$ cat config.mk
export PLATFORM = asap7
export DESIGN_NAME = usb_cmd_rx
export DESIGN_NICKNAME = d
export VERILOG_FILES = /design/src/rtl/usb_cmd_rx.sv
export SDC_FILE = /design/constraint.sdc
export NUM_CORES = 1
export LEC_CHECK = 0
export BUFFER_PORTS_ARGS = -buffer_cell BUFx2_ASAP7_75t_R
export CAP_MARGIN = 20
export CORE_MARGIN = 1
export CORE_UTILIZATION = 35
export CORNER = WC
export CTS_BUF_LIST = BUFx2_ASAP7_75t_R
export DETAILED_ROUTE_END_ITERATION = 16
export PLACE_DENSITY_LB_ADDON = 0.08
export SETUP_SLACK_MARGIN = 40.0
export SYNTH_ARGS = -nofsm -noshare
export SYNTH_HDL_FRONTEND = slang
export SYNTH_SLANG_ARGS = --single-unit
$ cat constraint.sdc
# times in ps, capacitances in fF
create_clock -name i_clk -period 800 [get_ports i_clk]
set_clock_uncertainty 20 [all_clocks]
set_input_delay 0 -clock i_clk [delete_from_list [all_inputs] [get_ports i_clk]]
set_output_delay 0 -clock i_clk [all_outputs]
set_load 5 [all_outputs]
$ cat src/rtl/usb_cmd_rx.sv
// usb_cmd_rx: reads 16-bit words from a USB slave FIFO OUT endpoint and
// decodes framed commands (header, cmd, param high, param low, checksum).
// A fetch FSM strobes one word every two cycles when granted, and a
// parser FSM assembles frames with an inter-word idle timeout.
module usb_cmd_rx #(
  parameter logic [15:0] HEADER  = 16'hA55A,
  parameter int          TIMEOUT = 1000
) (
  input  logic        i_clk,
  input  logic        i_rst_n,
  input  logic        i_grant,
  input  logic        i_flagc,
  input  logic [15:0] i_data,
  output logic [1:0]  o_fifoadr,
  output logic        o_sloe,
  output logic        o_slrd,
  output logic        o_busy,
  output logic        o_cmd_come,
  output logic [7:0]  o_cmd,
  output logic [31:0] o_cmd_param,
  output logic        o_err
);

  localparam int            CW    = $clog2(TIMEOUT + 1);
  localparam logic [CW-1:0] TLAST = CW'(TIMEOUT - 1);

  typedef enum logic {
    F_IDLE,
    F_RD
  } fetch_t;

  typedef enum logic [2:0] {
    P_HDR,
    P_CMD,
    P_PH,
    P_PL,
    P_SUM
  } parse_t;

  fetch_t        r_fstate;
  fetch_t        w_fNext;
  parse_t        r_pstate;
  parse_t        w_pNext;
  logic [CW-1:0] r_tcnt;
  logic [15:0]   r_w1;
  logic [15:0]   r_ph;
  logic [15:0]   r_pl;
  logic [7:0]    r_cmd;
  logic [31:0]   r_param;
  logic          r_cmdCome;
  logic          r_err;
  logic          w_accept;
  logic          w_timeout;
  logic          w_load;
  logic          w_errSet;
  logic [15:0]   w_sum;

  // A word is accepted at the edge that closes the single read-strobe cycle.
  assign w_accept    = (r_fstate == F_RD);
  assign w_sum       = r_w1 ^ r_ph ^ r_pl;
  assign w_timeout   = (r_pstate != P_HDR) && (r_tcnt == TLAST);

  assign o_fifoadr   = 2'b00;
  assign o_sloe      = ~w_accept;
  assign o_slrd      = ~w_accept;
  assign o_busy      = (r_pstate != P_HDR) || (r_fstate == F_RD);
  assign o_cmd_come  = r_cmdCome;
  assign o_err       = r_err;
  assign o_cmd       = r_cmd;
  assign o_cmd_param = r_param;

  // Fetch state register.
  always_ff @(posedge i_clk or negedge i_rst_n) begin
    if (!i_rst_n) begin
      r_fstate <= F_IDLE;
    end else begin
      r_fstate <= w_fNext;
    end
  end

  // Fetch next state: start a read when granted with data available; a read
  // always completes in one cycle regardless of grant/flag changes.
  always_comb begin
    w_fNext = r_fstate;
    case (r_fstate)
      F_IDLE:  if (i_grant && i_flagc) w_fNext = F_RD;
      F_RD:    w_fNext = F_IDLE;
      default: w_fNext = F_IDLE;
    endcase
  end

  // Parser state register.
  always_ff @(posedge i_clk or negedge i_rst_n) begin
    if (!i_rst_n) begin
      r_pstate <= P_HDR;
    end else begin
      r_pstate <= w_pNext;
    end
  end

  // Parser next state and result strobes; an accepted word takes priority
  // over a timeout landing in the same cycle.
  always_comb begin
    w_pNext  = r_pstate;
    w_load   = 1'b0;
    w_errSet = 1'b0;
    if (w_accept) begin
      case (r_pstate)
        P_HDR:   if (i_data == HEADER) w_pNext = P_CMD;
        P_CMD:   w_pNext = P_PH;
        P_PH:    w_pNext = P_PL;
        P_PL:    w_pNext = P_SUM;
        P_SUM: begin
          w_pNext = P_HDR;
          if (i_data == w_sum) begin
            w_load = 1'b1;
          end else begin
            w_errSet = 1'b1;
          end
        end
        default: w_pNext = P_HDR;
      endcase
    end else if (w_timeout) begin
      w_pNext  = P_HDR;
      w_errSet = 1'b1;
    end
  end

  // Inter-word idle counter; only runs while a frame is partially received.
  always_ff @(posedge i_clk or negedge i_rst_n) begin
    if (!i_rst_n) begin
      r_tcnt <= '0;
    end else if (w_accept || (r_pstate == P_HDR) || w_timeout) begin
      r_tcnt <= '0;
    end else begin
      r_tcnt <= r_tcnt + 1'b1;
    end
  end

  // Capture frame body words as they arrive.
  always_ff @(posedge i_clk or negedge i_rst_n) begin
    if (!i_rst_n) begin
      r_w1 <= '0;
      r_ph <= '0;
      r_pl <= '0;
    end else if (w_accept) begin
      case (r_pstate)
        P_CMD:   r_w1 <= i_data;
        P_PH:    r_ph <= i_data;
        P_PL:    r_pl <= i_data;
        default: ;
      endcase
    end
  end

  // Publish a validated command and drive the one-cycle result pulses.
  always_ff @(posedge i_clk or negedge i_rst_n) begin
    if (!i_rst_n) begin
      r_cmd     <= '0;
      r_param   <= '0;
      r_cmdCome <= 1'b0;
      r_err     <= 1'b0;
    end else begin
      r_cmdCome <= w_load;
      r_err     <= w_errSet;
      if (w_load) begin
        r_cmd   <= r_w1[7:0];
        r_param <= {r_ph, r_pl};
      end
    end
  end

endmodule

==> flow_metrics.tcl, run 1 <==
set metrics [dict create \
    regToRegSetupSlack_ps 202 \
    stdcell_count 842 \
    final_common_cell "BUFx2" \
    fin_tns_setup_ps 0 \
    seq_area_frac_synth_pct 52.55 \
    core_area_um2 208.6 \
    final_cell_mix "BUFx2 (174), DFFASRHQNx1 (104), TIEHIx1 (104)" \
    htree_levels 3 \
    synth_cells 472 \
    cts_tree "done" \
    crit_required_ps 882 \
    rr_startpoint "r_ph[10]$_DFFE_PN0P_" \
    clk_pin_slew_ps 78 \
    rsz0062_at_grt "no" \
    die_w_um 16.64 \
    status "finished clean" \
    cap_violations 0 \
    post-dp-hpwl_um 1024 \
    dr_total_vias 5103 \
    final_nets 751 \
    die_area_um2 276.9 \
    ys_ff_latch 104 \
    end_kind "flip-flop" \
    reg2reg_to "o_cmd_param[21]$_DFFE_PN0P_" \
    place.gp.congestion 0.5238 \
    p_leak_nw 883.9 \
    cts_setup_buffers 0 \
    p_per_area_nw_per_um2 4374 \
    hold_path_class "in -> reg" \
    synth_area_um2 75.03 \
    drc 0 \
    portBuffers 64 \
    hold_path_depth 7 \
    ir_drop_mv 1.123 \
    start_kind "flip-flop" \
    firstDrtPassIters 3 \
    io_pins 67 \
    path_max_fanout 41 \
    power.total_w 0.0004118 \
    ff2ff_path_depth 7 \
    grt_pass1_wl_um 2506 \
    ys_async_sr_fraction_pct 100.0 \
    placed_cells 726 \
    finalWirelength_um 1579 \
    final_layout_size_suffix_gt1_share_pct 36.01 \
    die_h_um 16.64 \
    post-route-cell-area_um2 94.14 \
    holdWs_ps 8.889 \
    postPlaceCellArea_um2 85.61 \
    fin_crit_ps 598.0 \
    synth_flop_cell "DFFASRHQNx1" \
    ctsHoldBuffers 94 \
    setup_viol 0 \
    grt_usage_pct 7.049 \
    cts_root_buffer "BUFx2" \
    critPathKind "reg -> reg" \
    grt_pass1_vias 4840 \
    grt_max_degree 47 \
    via_per_inst 6.061 \
    yosysWarnings 1 \
    fin_crit_sh_pct 74.75 \
    clock_latency_ps 110 \
    areaGrowthSynthToFinish_pct 25.48 \
    num_rows 53 \
    syn_area_per_cell_um2 0.1590 \
    arrival_ps 680 \
    n_antenna_cell 0 \
    ant_nets 0 \
    timing.fmax_mhz 1672 \
    slew_headroom_pct 21.65 \
    clock_sinks 104 \
    gr-total-overflow 0 \
    clockBufferDepth 2 \
    numCtsBuffers 9 \
    slew_violations 0 \
    hold_end "r_fstate$_DFF_PN0_" \
    tightest_slew_ps 250.7 \
    start_util_pct 35.96 \
    post_drt_wl_per_cell_um 1.875 \
    drt_iter0_drc 82 \
    min_from "i_grant" \
    hold_viol_final 0 \
    ys_types 27 \
]
==> cell families (layout without fill, tap and decap cells) <==
family	Yosys count	in the layout	synth area share (%)
buffers and inverters	82	242	6.296
other	2	106	0.1166
AO/OA/AOI/OAI	95	95	13.51
AND/OR/NAND/NOR	139	139	16.61
flip-flops	104	104	52.55
XOR/XNOR	50	50	10.92
==> final cells by class <==
class                   instances  area (um2)
clock inverters                 7      0.4811
clock buffers                   9      0.6561
tie cells                     106       4.636
well taps                     106       3.091
inverters                      55       2.406
fillers                      1060       114.5
repair buffers                171       12.66
multi-input cells             284       30.79
flip-flops and latches        104       39.42
==> cells in the mapped netlist (2+ instances only) <==
library cell | count | area share (%)
AND4x1 | 8 | 1.1
OR2x2 | 2 | 0.23
DFFASRHQNx1 | 104 | 53
OAI21x1 | 4 | 0.62
AND2x2 | 3 | 0.35
BUFx3 | 4 | 0.47
NOR2x1 | 18 | 2.1
OA21x2 | 33 | 4.5
AND3x1 | 49 | 5.7
XOR2x1 | 10 | 2.3
OR5x1 | 2 | 0.31
AO21x1 | 17 | 2.0
OR4x1 | 3 | 0.41
OR3x1 | 8 | 0.93
BUFx2 | 19 | 1.8
XOR2x2 | 8 | 1.7
INVx1 | 55 | 3.2
AOI21x1 | 40 | 6.2
XNOR2x2 | 30 | 6.4
XNOR2x1 | 2 | 0.47
BUFx6f | 4 | 0.78
NAND2x1 | 44 | 5.1
==> flip-flops by register name, summed over array words and instances (netlist names) <==
name and cells:
o_cmd 8, o_cmd_come 1, o_cmd_param 32, o_err 1, r_fstate 1, r_ph 16
r_pl 16, r_pstate 3, r_tcnt 10, r_w1 16
==> worst max-delay path, cell delays in order, from the launching register on <==
cell and delay, ps:
DFFASRHQNx1 122, XNOR2x2 65, XNOR2x2 45, AND4x1 47
AND4x2 61, BUFx2 124, AND3x1 84, AOI21x1 20
==> per-stage QoR <==
step                      setup slack [ps]  utilization (%)
after floorplan                      316.0                -
after global placement               211.6            41.03
after detailed placement             212.3            41.03
after CTS                            198.6            44.91
after global routing                 181.1            45.12
final                                202.0            45.12
==> where the power goes <==
part,switching [W],internal [W]
sequential,0.0000351,0.000147
combinational,0.0000593,0.000117
clock,0.0000403,0.0000118
==> how the worst max path moves through the flow <==
stage / start / end / slack (ps) / depth (start not counted)
finish: r_ph[10]$_DFFE_PN0P_ / o_cmd_param[21]$_DFFE_PN0P_ / 202 / 7
global placement: r_pl[9]$_DFFE_PN0P_ / o_cmd_param[21]$_DFFE_PN0P_ / 212 / 7
global route: r_ph[10]$_DFFE_PN0P_ / o_cmd_param[21]$_DFFE_PN0P_ / 181 / 7
CTS: r_ph[10]$_DFFE_PN0P_ / o_cmd_param[21]$_DFFE_PN0P_ / 199 / 7
floorplan: r_fstate$_DFF_PN0_ / r_pl[2]$_DFFE_PN0P_ / 316 / 7
detailed placement: r_ph[10]$_DFFE_PN0P_ / o_cmd_param[21]$_DFFE_PN0P_ / 212 / 7
==> layer usage <==
metal  up-vias  wire length (um)  track usage, %
M2        2938               691           17.44
M7           -                 0               0
M6           0                 0               0
M1        1913                 -               -
M5           0                44           1.871
M3         205               761           13.54
M4          47                82           1.794
(Power assumes the default switching activity.)
==> run 2, diff against run 1 <==
clock period = 490 ps   (was 800 ps; I/O delays follow)
==> run 2 against run 1 <==
Maximum frequency up 23%. Cell area up 5.3%. Utilization up 2.4 points. First-iteration DRC count down 26%. Sequential cell count unchanged. Non-clock buffer count up 60. Die area unchanged. Critical path type unchanged. Largest power group is now combinational logic. Highest routed layer unchanged.
==> flow_metrics.tcl, run 2 (synthesis gave the netlist of run 1 again) <==
set metrics [dict create \
    status "finished clean" \
    via_per_inst 5.829 \
    start_util_pct 35.96 \
    p_leak_nw 978.5 \
    slew_violations 0 \
    hold_viol_final 0 \
    final_common_cell "BUFx2" \
    slew_headroom_pct 53.46 \
    final_nets 811 \
    stdcell_count 902 \
    tightest_slew_ps 148.9 \
    gr-total-overflow 0 \
    power_frac_clock_pct 11.9 \
    power.switching_w 0.0002319 \
    p_per_area_nw_per_um2 7229 \
    ant_nets 0 \
    fin_crit_sh_pct 99.32 \
    final_cell_mix "BUFx2 (229), DFFASRHQNx1 (104), TIEHIx1 (104)" \
    place.gp.congestion 0.5188 \
    path_cells "XNOR2x2 -> XNOR2x2 -> AND4x1 -> AND4x2 -> NAND2x2 -> BUFx12f -> AOI21x1" \
    dr_total_vias 5258 \
    final_layout_size_suffix_gt1_share_pct 40.95 \
    largest_reg_flops 32 \
    postPlaceCellArea_um2 89.68 \
    io_pins 67 \
    holdWs_ps 12.90 \
    ir_drop_mv 2.099 \
    hold_path_class "in -> reg" \
    post_drt_wl_per_cell_um 1.787 \
    end_kind "flip-flop" \
    num_rows 53 \
    max_stage_delay_ps 115 \
    drc 0 \
    setup_viol 0 \
    drt_iter0_drc 61 \
    numCtsBuffers 9 \
    crit_required_ps 549 \
    clock_sinks 104 \
    swShare_pct 32.34 \
    grt_usage_pct 7.261 \
    grt_max_degree 61 \
    path_max_fanout 16 \
    htree_levels 3 \
    die_w_um 16.64 \
    pwr-share-seq_pct 38.4 \
    fin_crit_ps 486.6 \
    cts_root_buffer "BUFx2" \
    clock_latency_ps 109 \
    post-route-cell-area_um2 99.17 \
    placed_cells 777 \
    n_antenna_cell 0 \
    core_area_um2 208.6 \
    comb_power_share_pct 49.7 \
    clockBufferDepth 2 \
    rsz0062_at_grt "yes" \
    worst_slack_ps 3.350 \
    finalWirelength_um 1612 \
    die_area_um2 276.9 \
    start_kind "flip-flop" \
    arrival_ps 546 \
    areaGrowthSynthToFinish_pct 32.18 \
    power.internal_w 0.0004841 \
    portBuffers 64 \
    grt_pass1_vias 4975 \
    cap_violations 0 \
    post-place-ws_ps 22.04 \
    post-dp-hpwl_um 1090 \
    timing.fmax_mhz 2055 \
    clk_pin_slew_ps 79 \
    critPathKind "reg -> reg" \
    slowest_stage "DFFASRHQNx1" \
    fin_tns_setup_ps 0 \
    grt_pass1_wl_um 2575 \
    die_h_um 16.64 \
    cpMostUsedCell "XNOR2x2" \
    fillCellCount 1164 \
    cts_tree "done" \
    firstDrtPassIters 3 \
]
run 2: final timing paths:
| check | from | end | slack, ps | depth (start not counted) |
|---|---|---|---|---|
| max in group asynchronous | i_rst_n | o_cmd_param[0]$_DFFE_PN0P_ | 352 | 7 |
| setup / recovery | r_ph[13]$_DFFE_PN0P_ | o_cmd_param[21]$_DFFE_PN0P_ | 3 | 7 |
| setup reg to reg | r_ph[13]$_DFFE_PN0P_ | o_cmd_param[21]$_DFFE_PN0P_ | 3 | 7 |
| hold / removal | i_data[8] | r_w1[8]$_DFFE_PN0P_ | 13 | 6 |
| hold reg to reg | o_cmd_param[3]$_DFFE_PN0P_ | o_cmd_param[3]$_DFFE_PN0P_ | 61 | 1 |
| min in group asynchronous | i_rst_n | r_ph[13]$_DFFE_PN0P_ | 23 | 7 |
run 2: timing repair:
| action | CTS | global route |
|---|---|---|
| endpoints found under the hold margin | 110 | 12 |
| pin swaps | 2 | 4 |
| endpoints found under the setup margin | 43 | 46 |
| setup buffers | 2 | 4 |
| hold buffers | 94 | 9 |
run 2: final cells by class:
cell class                 count  area (um2)  share of cell area [%]
multi-input combinational    284       30.79                   31.05
inverter                      55       2.420                   2.440
clock inverter                 7      0.4666                  0.4704
clock buffer                   9      0.6561                  0.6616
tap                          106       3.091                   3.117
timing repair buffer         231       17.69                   17.83
tie                          106       4.636                   4.675
sequential                   104       39.42                   39.75
run 2: through the flow:
stage,power [W],utilization (%)
2_1_floorplan,0.0005311,-
3_3_place_gp,0.0006089,42.98
3_5_place_dp,0.0006092,42.98
4_1_cts,0.0007180,47.07
5_1_grt,0.0007456,47.53
6_report,0.0007169,47.53
run 2: power groups by stage:
stage | Sequential [W] | Clock [W] | Combinational (W)
floorplan | 0.000293 | 0 | 0.000239
detailed placement | 0.000282 | 0 | 0.000327
CTS | 0.000276 | 0.0000873 | 0.000355
finish | 0.000275 | 0.0000851 | 0.000357
global placement | 0.000281 | 0 | 0.000328
global route | 0.000279 | 0.0000933 | 0.000373
run 2: metal layers:
metal | wire (um) | GRT usage [%]
M3 | 753 | 13.62
M4 | 106 | 2.060
M7 | 0 | 0
M2 | 710 | 18.25
M6 | 0 | 0
M5 | 41 | 1.813
run 2: worst max-delay path, delay by kind of cell, from the launching register on:
| family | cells | cell delay, ps |
|---|---|---|
| AND/OR/NAND/NOR | 3 | 144 |
| flip-flops | 1 | 115 |
| XOR/XNOR | 2 | 105 |
| buffers and inverters | 1 | 40 |
| AO/OA/AOI/OAI | 1 | 22 |
==> run 3, diff against run 2 <==
CORE_UTILIZATION = 55   (was 35)
==> run 3 against run 2 <==
Clock power shrank 3.3%. Power grew 0.19%. First-iteration DRC count grew 59%. Worst setup slack gained 9.6 ps. Sequential share of layout area grew 0.35 points. Cell area shrank 0.87%. Combinational power grew 1%. Sequential cell count is the same. Via count grew 0.42%. Critical path depth is the same. Global-route usage grew 3.2 points.
==> flow_metrics.tcl, run 3 (synthesis gave the netlist of run 1 again) <==
set metrics [dict create \
    slew_headroom_pct 55.64 \
    hold_viol_final 0 \
    drt_iter0_drc 97 \
    crit_buf_inv 1 \
    slowest_stage "DFFASRHQNx1" \
    clk_pin_slew_ps 71 \
    die_area_um2 187.1 \
    cts_root_buffer "BUFx2" \
    grt_max_degree 64 \
    cap_violations 0 \
    finalWirelength_um 1500 \
    gr-total-overflow 0 \
    final_cell_mix "BUFx2 (229), DFFASRHQNx1 (104), TIEHIx1 (104)" \
    drc 0 \
    portBuffers 64 \
    fin_crit_sh_pct 97.36 \
    post-dp-hpwl_um 995.3 \
    io_pins 67 \
    max_stage_delay_ps 108 \
    pwr-share-seq_pct 38.3 \
    path_delay_family "simple AND/OR/NAND/NOR gates" \
    status "finished clean" \
    ant_nets 0 \
    start_util_pct 56.99 \
    crit_required_ps 547 \
    hold_end "r_w1[4]$_DFFE_PN0P_" \
    rsz0062_at_grt "yes" \
    critPathKind "reg -> reg" \
    min_from "i_data[4]" \
    ir_drop_mv 2.906 \
    die_h_um 13.68 \
    path_max_fanout 10 \
    core_area_um2 131.7 \
    post_drt_wl_per_cell_um 1.710 \
    rr_startpoint "r_pl[2]$_DFFE_PN0P_" \
    numCtsBuffers 9 \
    grt_usage_pct 10.47 \
    n_antenna_cell 0 \
    fillCellCount 648 \
    p_per_area_nw_per_um2 7306 \
    p_leak_nw 973.6 \
    final-seq-area_um2 39.42 \
    regToRegSetupSlack_ps 13 \
    post-place-ws_ps 18.22 \
    die_w_um 13.68 \
    hold_path_depth 6 \
    hold_path_class "in -> reg" \
    postPlaceCellArea_um2 89.07 \
    m2_length_um 518 \
    end_kind "flip-flop" \
    m4_length_um 176 \
    fin_tns_setup_ps 0 \
    arrival_ps 534 \
    reg2reg_to "o_cmd_param[30]$_DFFE_PN0P_" \
    final_common_cell "BUFx2" \
    comb_power_share_pct 50.2 \
    htree_levels 3 \
    power_frac_clock_pct 11.5 \
    power.internal_w 0.0004877 \
    clock_latency_ps 108 \
    areaGrowthSynthToFinish_pct 31.03 \
    clockBufferDepth 2 \
    dr_wl_m3_um 753 \
    post-route-cell-area_um2 98.31 \
    firstDrtPassIters 4 \
    ff2ff_path_depth 7 \
    worst_slack_ps 12.94 \
    power.switching_w 0.0002297 \
    dr_total_vias 5280 \
    power.total_w 0.0007183 \
    final_layout_size_suffix_gt1_share_pct 40.73 \
    clock_sinks 104 \
    slew_violations 0 \
    cts_tree "done" \
    fin_crit_ps 477.1 \
    num_rows 42 \
    via_per_inst 6.021 \
    start_kind "flip-flop" \
    tightest_slew_ps 141.9 \
    fin_util_pct 74.67 \
    place.gp.congestion 0.5299 \
    path_cells "XNOR2x2 -> XNOR2x2 -> AND4x1 -> AND4x2 -> NAND2x2 -> BUFx6f -> AOI21x1" \
    final_nets 808 \
    multi_input_area_um2 30.79 \
    swShare_pct 31.97 \
    grt_pass1_vias 5077 \
    timing.fmax_mhz 2096 \
    cpMostUsedCell "XNOR2x2" \
    largest_reg_flops 32 \
    grt_pass1_wl_um 2448 \
    setup_viol 0 \
]
==> run 3: worst min-delay path, cell delays in order <==
cell and delay, ps:
BUFx2 24, BUFx2 27, BUFx2 26, BUFx2 30, BUFx2 35, AO21x1 33
==> run 3: worst max path at each step <==
stage,start,endpoint,slack [ps],cells past startpoint
3_5_place_dp,r_w1[15]$_DFFE_PN0P_,o_cmd_param[14]$_DFFE_PN0P_,18,7
2_1_floorplan,r_pl[1]$_DFFE_PN0P_,o_cmd[7]$_DFFE_PN0P_,33,7
5_1_grt,r_pl[2]$_DFFE_PN0P_,o_cmd_param[30]$_DFFE_PN0P_,5,7
4_1_cts,r_ph[14]$_DFFE_PN0P_,o_cmd_param[25]$_DFFE_PN0P_,20,7
6_report,r_pl[2]$_DFFE_PN0P_,o_cmd_param[30]$_DFFE_PN0P_,13,7
3_3_place_gp,r_w1[15]$_DFFE_PN0P_,o_cmd_param[22]$_DFFE_PN0P_,22,7
==> run 3: metal layers <==
| metal | global-route usage (%) | part of all wire, % | up-vias |
|---|---|---|---|
| M7 | 0 | 0 | - |
| M5 | 3.638 | 3.5 | 0 |
| M4 | 2.394 | 12 | 48 |
| M2 | 24.17 | 35 | 2856 |
| M3 | 21.36 | 50 | 350 |
| M1 | - | - | 2026 |
| M6 | 0 | 0 | 0 |
==> run 3: power by group through the flow <==
stage                     registers, W  logic, W  clock network, W
after global routing          0.000279  0.000376         0.0000904
after floorplan               0.000293  0.000239                 0
final                         0.000275  0.000361         0.0000823
after CTS                     0.000275  0.000355         0.0000842
after global placement        0.000280  0.000324                 0
after detailed placement      0.000282  0.000326                 0
==> run 3: layout make-up <==
cell class / count / area share, %
Clock buffer: 12 / 0.8898
Clock inverter: 4 / 0.2818
Inverter: 55 / 2.462
Multi-Input combinational cell: 284 / 31.32
Sequential cell: 104 / 40.10
Tap cell: 84 / 2.491
Tie cell: 106 / 4.716
Timing Repair Buffer: 228 / 17.74
==> run 3: what timing repair did <==
item                                   CTS  global route
pin swaps                                1             0
setup buffers                            9             3
hold buffers                            89             4
setup endpoints to repair               43            42
endpoints found under the hold margin  113             4
==> run 3: metrics by stage <==
step / hold WS, ps / std cells
after floorplan: -48.25 / 576
after global placement: 8.404 / 756
after detailed placement: 8.557 / 756
after CTS: 0.3943 / 870
after global routing: 0.1162 / 877
final: 11.81 / 877
